**src/rtl/mem_loader_pkg.sv**
```systemverilog
// Shared sizing, default-weight constants and FSM state encoding for mem_loader.
package mem_loader_pkg;

    localparam int unsigned WIDTH = 5;
    localparam int unsigned N_X   = 4;
    localparam int unsigned N_W   = 16;

    localparam logic [4:0] DIAG_W    = 5'b01000;
    localparam logic [4:0] OFFDIAG_W = 5'b11110;

    typedef enum logic [1:0] {
        IDLE,
        LOAD_X,
        LOAD_W,
        DONE
    } state_t;

    // W is a row-major 4x4 matrix: element i is on the diagonal when row == column.
    function automatic logic [4:0] default_w(input int unsigned i);
        return ((i / 4) == (i % 4)) ? DIAG_W : OFFDIAG_W;
    endfunction

endpackage

```
**src/rtl/mem_loader.sv**
```systemverilog
// Streams an X vector and a 4x4 weight matrix into registers from a valid/ready source;
// optionally substitutes a built-in weight fill and streams X only.
module mem_loader #(
    parameter int unsigned WIDTH = mem_loader_pkg::WIDTH,
    parameter int unsigned N_X   = mem_loader_pkg::N_X,
    parameter int unsigned N_W   = mem_loader_pkg::N_W
) (
    input  logic             clk,
    input  logic             rst_n,
    input  logic             start,
    input  logic             use_default,
    input  logic             in_valid,
    input  logic [WIDTH-1:0] in_data,
    output logic             in_ready,
    output logic [WIDTH-1:0] X_out [N_X],
    output logic [WIDTH-1:0] W_out [N_W],
    output logic             busy,
    output logic             done
);

    import mem_loader_pkg::*;

    localparam int unsigned N_MAX = (N_X > N_W) ? N_X : N_W;
    localparam int unsigned CNT_W = (N_MAX > 1) ? $clog2(N_MAX) : 1;

    state_t           state;
    logic [CNT_W-1:0] cnt;
    logic             use_def_q;

    // Element writes decode the counter per element so no out-of-range index is ever formed.
    always_ff @(posedge clk or negedge rst_n) begin
        if (!rst_n) begin
            state     <= IDLE;
            cnt       <= '0;
            use_def_q <= 1'b0;
            in_ready  <= 1'b0;
            busy      <= 1'b0;
            done      <= 1'b0;
            for (int unsigned k = 0; k < N_X; k++) X_out[k] <= '0;
            for (int unsigned k = 0; k < N_W; k++) W_out[k] <= '0;
        end else begin
            case (state)
                IDLE, DONE: begin
                    if (start) begin
                        state     <= LOAD_X;
                        cnt       <= '0;
                        use_def_q <= use_default;
                        in_ready  <= 1'b1;
                        busy      <= 1'b1;
                        done      <= 1'b0;
                        if (use_default) begin
                            for (int unsigned k = 0; k < N_W; k++)
                                W_out[k] <= WIDTH'($signed(default_w(k)));
                        end
                    end
                end

                LOAD_X: begin
                    if (in_valid) begin
                        for (int unsigned k = 0; k < N_X; k++)
                            if (cnt == CNT_W'(k)) X_out[k] <= in_data;
                        if (cnt == CNT_W'(N_X - 1)) begin
                            cnt <= '0;
                            if (use_def_q) begin
                                state    <= DONE;
                                in_ready <= 1'b0;
                                busy     <= 1'b0;
                                done     <= 1'b1;
                            end else begin
                                state <= LOAD_W;
                            end
                        end else begin
                            cnt <= cnt + 1'b1;
                        end
                    end
                end

                LOAD_W: begin
                    if (in_valid) begin
                        for (int unsigned k = 0; k < N_W; k++)
                            if (cnt == CNT_W'(k)) W_out[k] <= in_data;
                        if (cnt == CNT_W'(N_W - 1)) begin
                            cnt      <= '0;
                            state    <= DONE;
                            in_ready <= 1'b0;
                            busy     <= 1'b0;
                            done     <= 1'b1;
                        end else begin
                            cnt <= cnt + 1'b1;
                        end
                    end
                end

                default: begin
                    state    <= IDLE;
                    cnt      <= '0;
                    in_ready <= 1'b0;
                    busy     <= 1'b0;
                    done     <= 1'b0;
                end
            endcase
        end
    end

endmodule

```
**config.mk**
```make
export PLATFORM = asap7
export DESIGN_NAME = mem_loader
export DESIGN_NICKNAME = d
export VERILOG_FILES = /design/src/rtl/mem_loader_pkg.sv /design/src/rtl/mem_loader.sv
export SDC_FILE = /design/constraint.sdc
export NUM_CORES = 1
export LEC_CHECK = 0
export ABC_AREA = 1
export BUFFER_PORTS_ARGS = -buffer_cell BUFx2_ASAP7_75t_R
export CORE_MARGIN = 1.2
export CORE_UTILIZATION = 45
export CORNER = BC
export DETAILED_ROUTE_END_ITERATION = 6
export MAX_ROUTING_LAYER = M5
export PLACE_DENSITY = 0.67
export REMOVE_ABC_BUFFERS = 1
export SLEW_MARGIN = 10
export SYNTH_ARGS = -nofsm -noshare
export SYNTH_HDL_FRONTEND = slang
export SYNTH_SLANG_ARGS = --single-unit
```
**constraint.sdc**
```tcl
# times in ps, capacitances in fF
create_clock -name clk -period 505 [get_ports clk]
set_input_delay 75.75 -clock clk [delete_from_list [all_inputs] [get_ports clk]]
set_output_delay 75.75 -clock clk [all_outputs]
set_load 5 [all_outputs]
```
==> out/results.ini, run 1 <==
[global_route]
grt_pass1_wl_microns=2850
grt_pass1_vias=5476
grt_overflow=0
grt_max_degree=71
grtUsageTotal=0.104

[setup_path]
r2r-start=state[1]$_DFFE_PN0P_
slowest_delay_ps=71
crit_type=reg -> reg
critPathCaptureType=flop
worstRegToRegCells=8
crit_path_cell_trace=INVx1 > NAND2x1 > AO21x1 > INVx1 > NAND2x2 > BUFx6f > OAI21x1 > NAND2x1
cp_max_fo=38
critPathLaunchType=flop
required_ps=542
crit_family=simple AND/OR/NAND/NOR gates
rrSetupSlack_ps=151
arrival_ps=391
worst_path_max_delay_cell=DFFASRHQNx1
r2r-end=W_out[51]$_DFFE_PN0P_
path_buf_inv=3

[detailed_routing]
routedWlPerCell_microns=1.88
vias=5935
ant_nets=0
drc=0
via_per_inst=6.23
first_pass_iters=3
drtIter0Drc=186
drt-total-wl_microns=1790

[timing]
layout_min_cycle_time_ps=354
postLayoutSetupSlackWorst_ps=151
worst_pin_slew_ps=187
skew_ps=3.95
hold_viol=0
setup_viol=0
whs_ps=38.4
relSlewSlack=0.416
fmax_ghz=2.82
finalSetupTns_ps=0
rsz0062_at_grt=false
drv_slew=0
fin_crit_sh=0.701

[clock_network]
clk_latency_ps=50
clk_path_buf_depth=2
cts.clk_slew.worst_paths_ps=23
cts-buffers-inserted=9
cts.htree.levels=3
cts_setup_buffers=0
cts_tree=done
cts_resized=0
cts_hold_buf=0
root_buffer=BUFx4
cts_sinks=109

[cells_and_area]
area_growth_pct=15.8
nFillCells=1139
regArea_sq_um=41.3
utilization=0.532
nets=853
multiInputGateArea_sq_um=40.3
n_antenna_cell=0
final_cells=952
drive_gt1_frac=0.175

[placed_design]
pre_cts_ws_ps=165
gp_congestion=0.609
port_buffers=112
hpwl_microns=1310
placedCellCount=936

[logic_synthesis]
yosys.area.top_type_share=0.451
syn-cell-area_sq_um=91.5
avgSynthCellArea_sq_um=0.142
synth_common_cells=INVx1, DFFASRHQNx1, NAND2x1
synth-seq-cells=109
synth-async-reset-ratio=1.00
synth_area_leaders=DFFASRHQNx1, NAND3x1, OAI21x1
yosysTopAreaCell=DFFASRHQNx1
synthFlopType=DFFASRHQNx1
yosys_warnings=1
yosysMostFrequentCell=INVx1
syn_inst=644
synth_cell_types=20
ys_seq_area_frac=0.451

[die]
coreArea_sq_um=199
die_area_sq_um=278
dieHeight_microns=16.7
row_count=52
die_w_microns=16.7
start_util=0.459
io-pin-count=113

[worst_hold_path]
hold_path.class=reg -> reg
min_from=W_out[3]$_DFFE_PN0P_
min_path_cells=1
worstHoldEndpoint=W_out[3]$_DFFE_PN0P_

[pwr]
vdd_drop_max_uv=5480
leakage_nw=47.8
p_per_area_nw_per_um2=21100

[status]
outcome=finished, final reports clean

[run]
drv_cap=0

-- worst max path at each step --
stage | startpoint | to | slack (ps) | cells past startpoint
floorplan | state[1]$_DFFE_PN0P_ | W_out[10]$_DFFE_PN0P_ | 81 | 7
global placement | state[1]$_DFFE_PN0P_ | W_out[29]$_DFFE_PN0P_ | 168 | 8
detailed placement | state[1]$_DFFE_PN0P_ | W_out[51]$_DFFE_PN0P_ | 165 | 8
CTS | state[1]$_DFFE_PN0P_ | W_out[39]$_DFFE_PN0P_ | 161 | 8
global route | state[1]$_DFFE_PN0P_ | W_out[28]$_DFFE_PN0P_ | 140 | 8
finish | state[1]$_DFFE_PN0P_ | W_out[51]$_DFFE_PN0P_ | 151 | 8
-- sequential cells by signal, indices dropped and copies added, names as in the netlist --
| name | flops |
|---|---|
| state | 2 |
| use_def_q | 1 |
| done | 1 |
| W_out | 80 |
| X_out | 20 |
| cnt | 4 |
| busy | 1 |
-- layout by cell type, fill, tap and decap left out --
master / count
NAND2x2: 1
XOR2x2: 2
NAND3x1: 76
INVx1: 136
AND2x2: 8
INVx4: 3
BUFx8: 2
DFFASRHQNx1: 109
NAND2x1: 99
BUFx6f: 3
NOR2x2: 3
BUFx12: 1
AO22x1: 1
OAI21x1: 88
INVx2: 1
AOI21x1: 6
BUFx4: 9
TIEHIx1: 109
NOR2x1: 40
BUFx2: 114
BUFx3: 1
NOR3x1: 1
AO21x1: 35
-- cells by family (layout without fill, tap and decap cells) --
group | count (synthesis) | in the layout | share of synthesized area
and+or+nand+nor | 228 | 228 | 0.281
buffers and inverters | 174 | 270 | 0.109
AOI/OAI and AO/OA | 130 | 130 | 0.155
DFF | 109 | 109 | 0.451
xor gates and xnor gates | 2 | 2 | 0.00350
other | 1 | 109 | 0.000478
-- stage by stage --
| stage | instance area (sq um) | total power, mW |
|---|---|---|
| 2_1_floorplan | 92.4 | 1.82 |
| 3_3_place_gp | 104 | 2.06 |
| 3_5_place_dp | 104 | 2.07 |
| 4_1_cts | 106 | 2.25 |
| 5_1_grt | 106 | 2.32 |
| 6_report | 106 | 2.23 |
-- report_power, final --
part	internal (mW)	total, mW	switching (mW)
Clock	0.0814	0.188	0.107
Sequential	0.539	0.606	0.0668
Combinational	0.431	1.44	1.01
-- routing by layer --
layer / vias to the layer above / GRT usage / wire, microns
M1: 2257 / - / -
M2: 3308 / 0.194 / 739
M3: 305 / 0.151 / 850
M4: 65 / 0.0226 / 140
M5: 0 / 0.0261 / 60
M6: 0 / - / 0
M7: - / - / 0
-- area by class of cell --
| type | count | area share |
|---|---|---|
| tap | 104 | 0.0286 |
| timing repair buffer | 116 | 0.0820 |
| clock buffer | 14 | 0.0155 |
| tie | 109 | 0.0450 |
| inverter | 138 | 0.0575 |
| clock inverter | 2 | 0.00165 |
| multi-input combinational | 360 | 0.380 |
| sequential | 109 | 0.390 |
-- worst register-to-register path, stage by stage, from the launching register on --
cell and delay [ps]:
DFFASRHQNx1 71, INVx1 20, NAND2x1 66, AO21x1 32, INVx1 13, NAND2x2 52
BUFx6f 45, OAI21x1 31, NAND2x1 12
No activity file was read; power rests on OpenSTA's default activity.
==> run 2: changes to the inputs <==
==> constraint.sdc (replaced) <==
# times in ps, capacitances in fF
create_clock -name clk -period 340 [get_ports clk]
set_input_delay 51 -clock clk [delete_from_list [all_inputs] [get_ports clk]]
set_output_delay 51 -clock clk [all_outputs]
set_load 5 [all_outputs]
==> run 2 against run 1 <==
Clock power grew 48%. Die area is the same. Sequential power grew 48%. Largest cell class unchanged. Non-clock buffer count grew 4. First-iteration DRC count shrank 42%. Critical path depth shrank 2. Global-route usage shrank 0.11 points. Total power grew 49%. Register-to-register slack lost 78 ps. Routed wire length shrank 1.7%.
==> out/results.ini, run 2 (synthesis results as in run 1) <==
[setup_path]
crit_path_cell_trace=XOR2x2 > OAI21x1 > NOR2x2 > BUFx6f > NAND3x1 > NAND2x1
required_ps=385  ; -157 ps
cp_max_fo=34  ; -11%
r2r-start=state[1]$_DFFE_PN0P_
slowest_delay_ps=71  ; about the same
crit_type=reg -> reg
arrival_ps=312  ; -79 ps
worst_path_max_delay_cell=DFFASRHQNx1
startpoint=state[1]$_DFFE_PN0P_
critPathCaptureType=flop
critPathLaunchType=flop
crit_family=flip-flops
path_buf_inv=1  ; -2

[clock_network]
cts.htree.levels=3  ; unchanged
cts_hold_buf=0  ; unchanged
clk_path_buf_depth=2  ; unchanged
cts_tree=done
cts_sinks=109  ; unchanged
clk_latency_ps=49  ; about the same
root_buffer=BUFx4
cts-buffers-inserted=9  ; unchanged
cts_setup_buffers=0  ; unchanged
cts.clk_slew.worst_paths_ps=22  ; about the same
cts_resized=0  ; unchanged

[detailed_routing]
wirelength_m2_microns=738  ; -0.14%
ant_nets=0  ; unchanged
drc=0  ; unchanged
drtIter0Drc=107  ; -42%
first_pass_iters=3  ; unchanged
drt-total-wl_microns=1760  ; -1.7%
vias=5952  ; +0.29%
wl_m4_microns=126  ; -10%
routedWlPerCell_microns=1.84  ; -2.0%
dr_wl_m3_microns=833  ; -2.0%
via_per_inst=6.23  ; about the same

[cells_and_area]
area_growth_pct=16.3
regArea_sq_um=41.3  ; unchanged
postLayoutCellArea_sq_um=106  ; +0.40%
n_antenna_cell=0  ; unchanged
nets=857  ; +0.47%
nFillCells=1123  ; -1.4%
drive_gt1_frac=0.177  ; +0.00291
layout_commonest_cell=INVx1
most-common-layout-cells=INVx1, BUFx2, DFFASRHQNx1, TIEHIx1, NAND2x1
largest_reg_flops=80  ; unchanged
reg_top3=W_out x80, X_out x20, cnt x4
final_cells=955  ; +0.32%
multiInputGateArea_sq_um=40.3  ; unchanged
largest-register=W_out

[placed_design]
port_buffers=112  ; unchanged
placedCellCount=940  ; +0.43%
gp_congestion=0.592  ; -2.7%
placed_area_sq_um=105  ; +0.45%
pre_cts_ws_ps=86.0  ; -79.0 ps
hpwl_microns=1310  ; -0.29%

[global_route]
grt_pass1_wl_microns=2830  ; -0.95%
grt_overflow=0  ; unchanged
grt_max_degree=49  ; -31%
grtUsageTotal=0.103  ; -0.00109
grt_pass1_vias=5525  ; +0.89%

[die]
start_util=0.459  ; unchanged
die_area_sq_um=278  ; unchanged
die_w_microns=16.7  ; unchanged
io-pin-count=113  ; unchanged
row_count=52  ; unchanged
dieHeight_microns=16.7  ; unchanged
coreArea_sq_um=199  ; unchanged

[timing]
postLayoutSetupSlackWorst_ps=72.8  ; -78.0 ps
relSlewSlack=0.417  ; +0.00111
whs_ps=15.0  ; -23.3 ps
worst_pin_slew_ps=186  ; -0.355 ps
fmax_ghz=3.74  ; +33%
fin_crit_sh=0.786  ; +0.0844
layout_min_cycle_time_ps=267  ; -87.0 ps
hold_viol=0  ; unchanged
rsz0062_at_grt=false
skew_ps=2.73  ; -1.22 ps
drv_slew=0  ; unchanged
setup_viol=0  ; unchanged

[pwr]
leakage_nw=48.3  ; +1.0%
vdd_drop_max_uv=11800  ; +110%
p_per_area_nw_per_um2=31200  ; +48%

[run]
drv_cap=0  ; unchanged

[worst_hold_path]
hold_path.class=in -> async

[status]
outcome=finished, final reports clean

## run 2: changes by cell type in the layout (fill, tap and decap cells not counted)
cell,delta
BUFx6f,+2
BUFx8,-1
BUFx2,+1
BUFx12,+1
BUFx3,+2
INVx4,-2
## run 2: worst reg2reg max path: cells and delay by family (launching register included)
| family | cells | stage delay, ps |
|---|---|---|
| AOI/OAI and AO/OA | 1 | 36 |
| xor gates and xnor gates | 1 | 39 |
| buffers and inverters | 1 | 22 |
| DFF | 1 | 71 |
| and+or+nand+nor | 3 | 95 |
## run 2: routing by layer
layer	vias to the layer above	share of wire	track usage
M3	317	0.47	0.150
M5	0	0.035	0.0259
M2	3306	0.42	0.194
M7	-	0	-
M4	65	0.072	0.0197
M6	0	0	-
M1	2264	-	-
## run 2: final timing paths
check / to / slack (ps) / cells past startpoint
min in group clk: use_def_q$_DFFE_PN0P_ / 16 / 2
worst min register to register: W_out[3]$_DFFE_PN0P_ / 38 / 1
max in group asynchronous: W_out[54]$_DFFE_PN0P_ / 238 / 2
worst max-delay path: W_out[32]$_DFFE_PN0P_ / 73 / 6
worst max register to register: W_out[32]$_DFFE_PN0P_ / 73 / 6
worst min-delay path: W_out[43]$_DFFE_PN0P_ / 15 / 1
## run 2: area by class of cell
class / count / area share
repair buffers: 120 / 0.0860
multi-input cells: 360 / 0.378
inverters: 138 / 0.0573
well taps: 104 / 0.0285
clock buffers: 15 / 0.0167
tie cells: 109 / 0.0448
flip-flops and latches: 109 / 0.388
## run 2: where the power goes
group | leakage [nW] | switching [mW] | internal (mW) | total (mW)
Clock | 1.42 | 0.152 | 0.128 | 0.279
Sequential | 12.3 | 0.0991 | 0.800 | 0.899
Combinational | 34.5 | 1.49 | 0.650 | 2.15
## run 2: per-stage QoR
stage	utilization	power (mW)	setup TNS (ps)
2_1_floorplan	-	2.67	-5480
3_3_place_gp	0.525	3.06	0
3_5_place_dp	0.525	3.07	0
4_1_cts	0.534	3.34	0
5_1_grt	0.534	3.45	0
6_report	0.534	3.32	0
==> run 3: changes to the inputs <==
==> constraint.sdc (replaced) <==
# times in ps, capacitances in fF
create_clock -name clk -period 280 [get_ports clk]
set_input_delay 42 -clock clk [delete_from_list [all_inputs] [get_ports clk]]
set_output_delay 42 -clock clk [all_outputs]
set_load 5 [all_outputs]
==> run 3 against run 2 <==
Sequential power rose by 21%. Highest routed layer unchanged. Die area did not move. Sequential share of layout area fell by 0.45 points. Global-route usage barely moved. Sequential cell count did not move. Maximum frequency rose by 11%. Via count rose by 0.59%. Clock power rose by 41%.
==> out/results.ini, run 3 (synthesis results as in run 1) <==
[detailed_routing]
ant_nets=0  ; unchanged
dr_wl_m3_microns=844  ; +1.3%
via_per_inst=6.21  ; -0.35%
routedWlPerCell_microns=1.84  ; -0.26%
drt-total-wl_microns=1770  ; +0.68%
wirelength_m2_microns=729  ; -1.2%
wl_m4_microns=143  ; +13%
drc=0  ; unchanged
first_pass_iters=4  ; +1
vias=5987  ; +0.59%
drtIter0Drc=74  ; -31%

[die]
die_w_microns=16.7  ; unchanged
die_area_sq_um=278  ; unchanged
row_count=52  ; unchanged
start_util=0.459  ; unchanged
coreArea_sq_um=199  ; unchanged
io-pin-count=113  ; unchanged
dieHeight_microns=16.7  ; unchanged

[clock_network]
cts_sinks=109  ; unchanged
clk_latency_ps=52  ; +3 ps
cts.clk_slew.worst_paths_ps=24  ; +2 ps
clk_path_buf_depth=2  ; unchanged
cts.htree.levels=3  ; unchanged
cts_tree=done
cts_hold_buf=0  ; unchanged
cts_setup_buffers=0  ; unchanged
cts-buffers-inserted=9  ; unchanged
cts_resized=0  ; unchanged
root_buffer=BUFx4

[pwr]
power_mw=4.13  ; +24%
leakage_nw=49.6  ; +2.7%
p_per_area_nw_per_um2=38300  ; +23%
vdd_drop_max_uv=7700  ; -35%

[cells_and_area]
n_antenna_cell=0  ; unchanged
reg_top3=W_out x80, X_out x20, cnt x4
nets=865  ; +0.93%
final_cells=964  ; +0.94%
utilization=0.540  ; +0.00629
multiInputGateArea_sq_um=40.3  ; unchanged
nFillCells=1130  ; +0.62%
layout_commonest_cell=INVx1
drive_gt1_frac=0.186  ; +0.00861
largest-register=W_out
most-common-layout-cells=INVx1, BUFx2, DFFASRHQNx1, TIEHIx1, NAND2x1
regArea_sq_um=41.3  ; unchanged
largest_reg_flops=80  ; unchanged
area_growth_pct=17.6

[setup_path]
required_ps=318  ; -67 ps
critPathLaunchType=flop
arrival_ps=279  ; -33 ps
cp_max_fo=13  ; -62%
worst_path_max_delay_cell=DFFASRHQNx1
critPathCaptureType=flop
crit_type=reg -> reg
crit_path_cell_trace=INVx4 > NOR2x2 > NAND2x1 > OAI21x1 > NOR2x2 > BUFx3 > NAND3x1 > NAND2x1
rrSetupSlack_ps=38  ; -35 ps
worstRegToRegCells=8  ; +2
slowest_delay_ps=67  ; -4 ps

[global_route]
grt_pass1_vias=5536  ; +0.20%
grtUsageTotal=0.104  ; +0.000391
grt_max_degree=57  ; +16%
grt_pass1_wl_microns=2850  ; +0.67%
grt_overflow=0  ; unchanged

[timing]
rsz0062_at_grt=false
fin_crit_sh=0.863  ; +0.0776
finalSetupTns_ps=0  ; unchanged
drv_slew=0  ; unchanged
relSlewSlack=0.457  ; +0.0394
hold_viol=0  ; unchanged
skew_ps=4.15  ; +1.42 ps
layout_min_cycle_time_ps=242  ; -25.4 ps
setup_viol=0  ; unchanged
fmax_ghz=4.14  ; +11%
worst_pin_slew_ps=174  ; -12.6 ps
whs_ps=6.06  ; -8.97 ps

[status]
outcome=finished, final reports clean

[placed_design]
hpwl_microns=1330  ; +1.9%
gp_congestion=0.608  ; +2.7%
port_buffers=112  ; unchanged
placedCellCount=948  ; +0.85%

[worst_hold_path]
hold_path.class=in -> reg
min_path_cells=2

[run]
drv_cap=0  ; unchanged

[run 3: changes by cell type in the layout (fill, tap and decap cells not counted)]
| cell | previous run | this run |
|---|---|---|
| BUFx12 | 2 | 3 |
| BUFx2 | 115 | 112 |
| BUFx3 | 3 | 9 |
| BUFx6f | 5 | 7 |
| BUFx8 | 1 | 3 |
| INVx3 | 0 | 1 |
[run 3: power breakdown]
group | total (mW) | switching (mW) | internal (mW)
registers | 1.09 | 0.116 | 0.972
clock network | 0.392 | 0.192 | 0.199
logic | 2.65 | 1.83 | 0.814
[run 3: cell type report]
type                    instances  area share
flip-flops and latches        109       0.384
multi-input cells             360       0.374
repair buffers                128      0.0926
inverters                     138      0.0566
tie cells                     109      0.0443
well taps                     104      0.0282
clock buffers                  15      0.0199
clock inverters                 1    0.000677
[run 3: critical path, delay by kind of cell (launching register included)]
kind                   cells  cell delay, ps
buffers and inverters      2              51
DFF                        1              67
AOI/OAI and AO/OA          1              14
and+or+nand+nor            5              87
[run 3: final timing paths]
kind	startpoint	to
worst max-delay path	state[0]$_DFFE_PN0P_	W_out[46]$_DFFE_PN0P_
worst min-delay path	use_default	use_def_q$_DFFE_PN0P_
worst max register to register	state[0]$_DFFE_PN0P_	W_out[46]$_DFFE_PN0P_
worst min register to register	W_out[2]$_DFFE_PN0P_	W_out[2]$_DFFE_PN0P_
max in group asynchronous	rst_n	W_out[28]$_DFFE_PN0P_
min in group asynchronous	rst_n	W_out[41]$_DFFE_PN0P_
[run 3: metal layers]
layer / vias up / track usage / share of wire
M1: 2281 / - / -
M2: 3336 / 0.188 / 0.41
M5: 0 / 0.0241 / 0.031
M6: 0 / - / 0
M7: - / - / 0
M3: 303 / 0.152 / 0.48
M4: 67 / 0.0263 / 0.081
[run 3: metrics by stage]
step / setup slack [ps] / cell area [sq um]
after floorplan: -144 / 92.4
after global placement: 49.3 / 105
after detailed placement: 46.0 / 105
after CTS: 39.0 / 108
after global routing: 32.5 / 108
final: 38.2 / 108
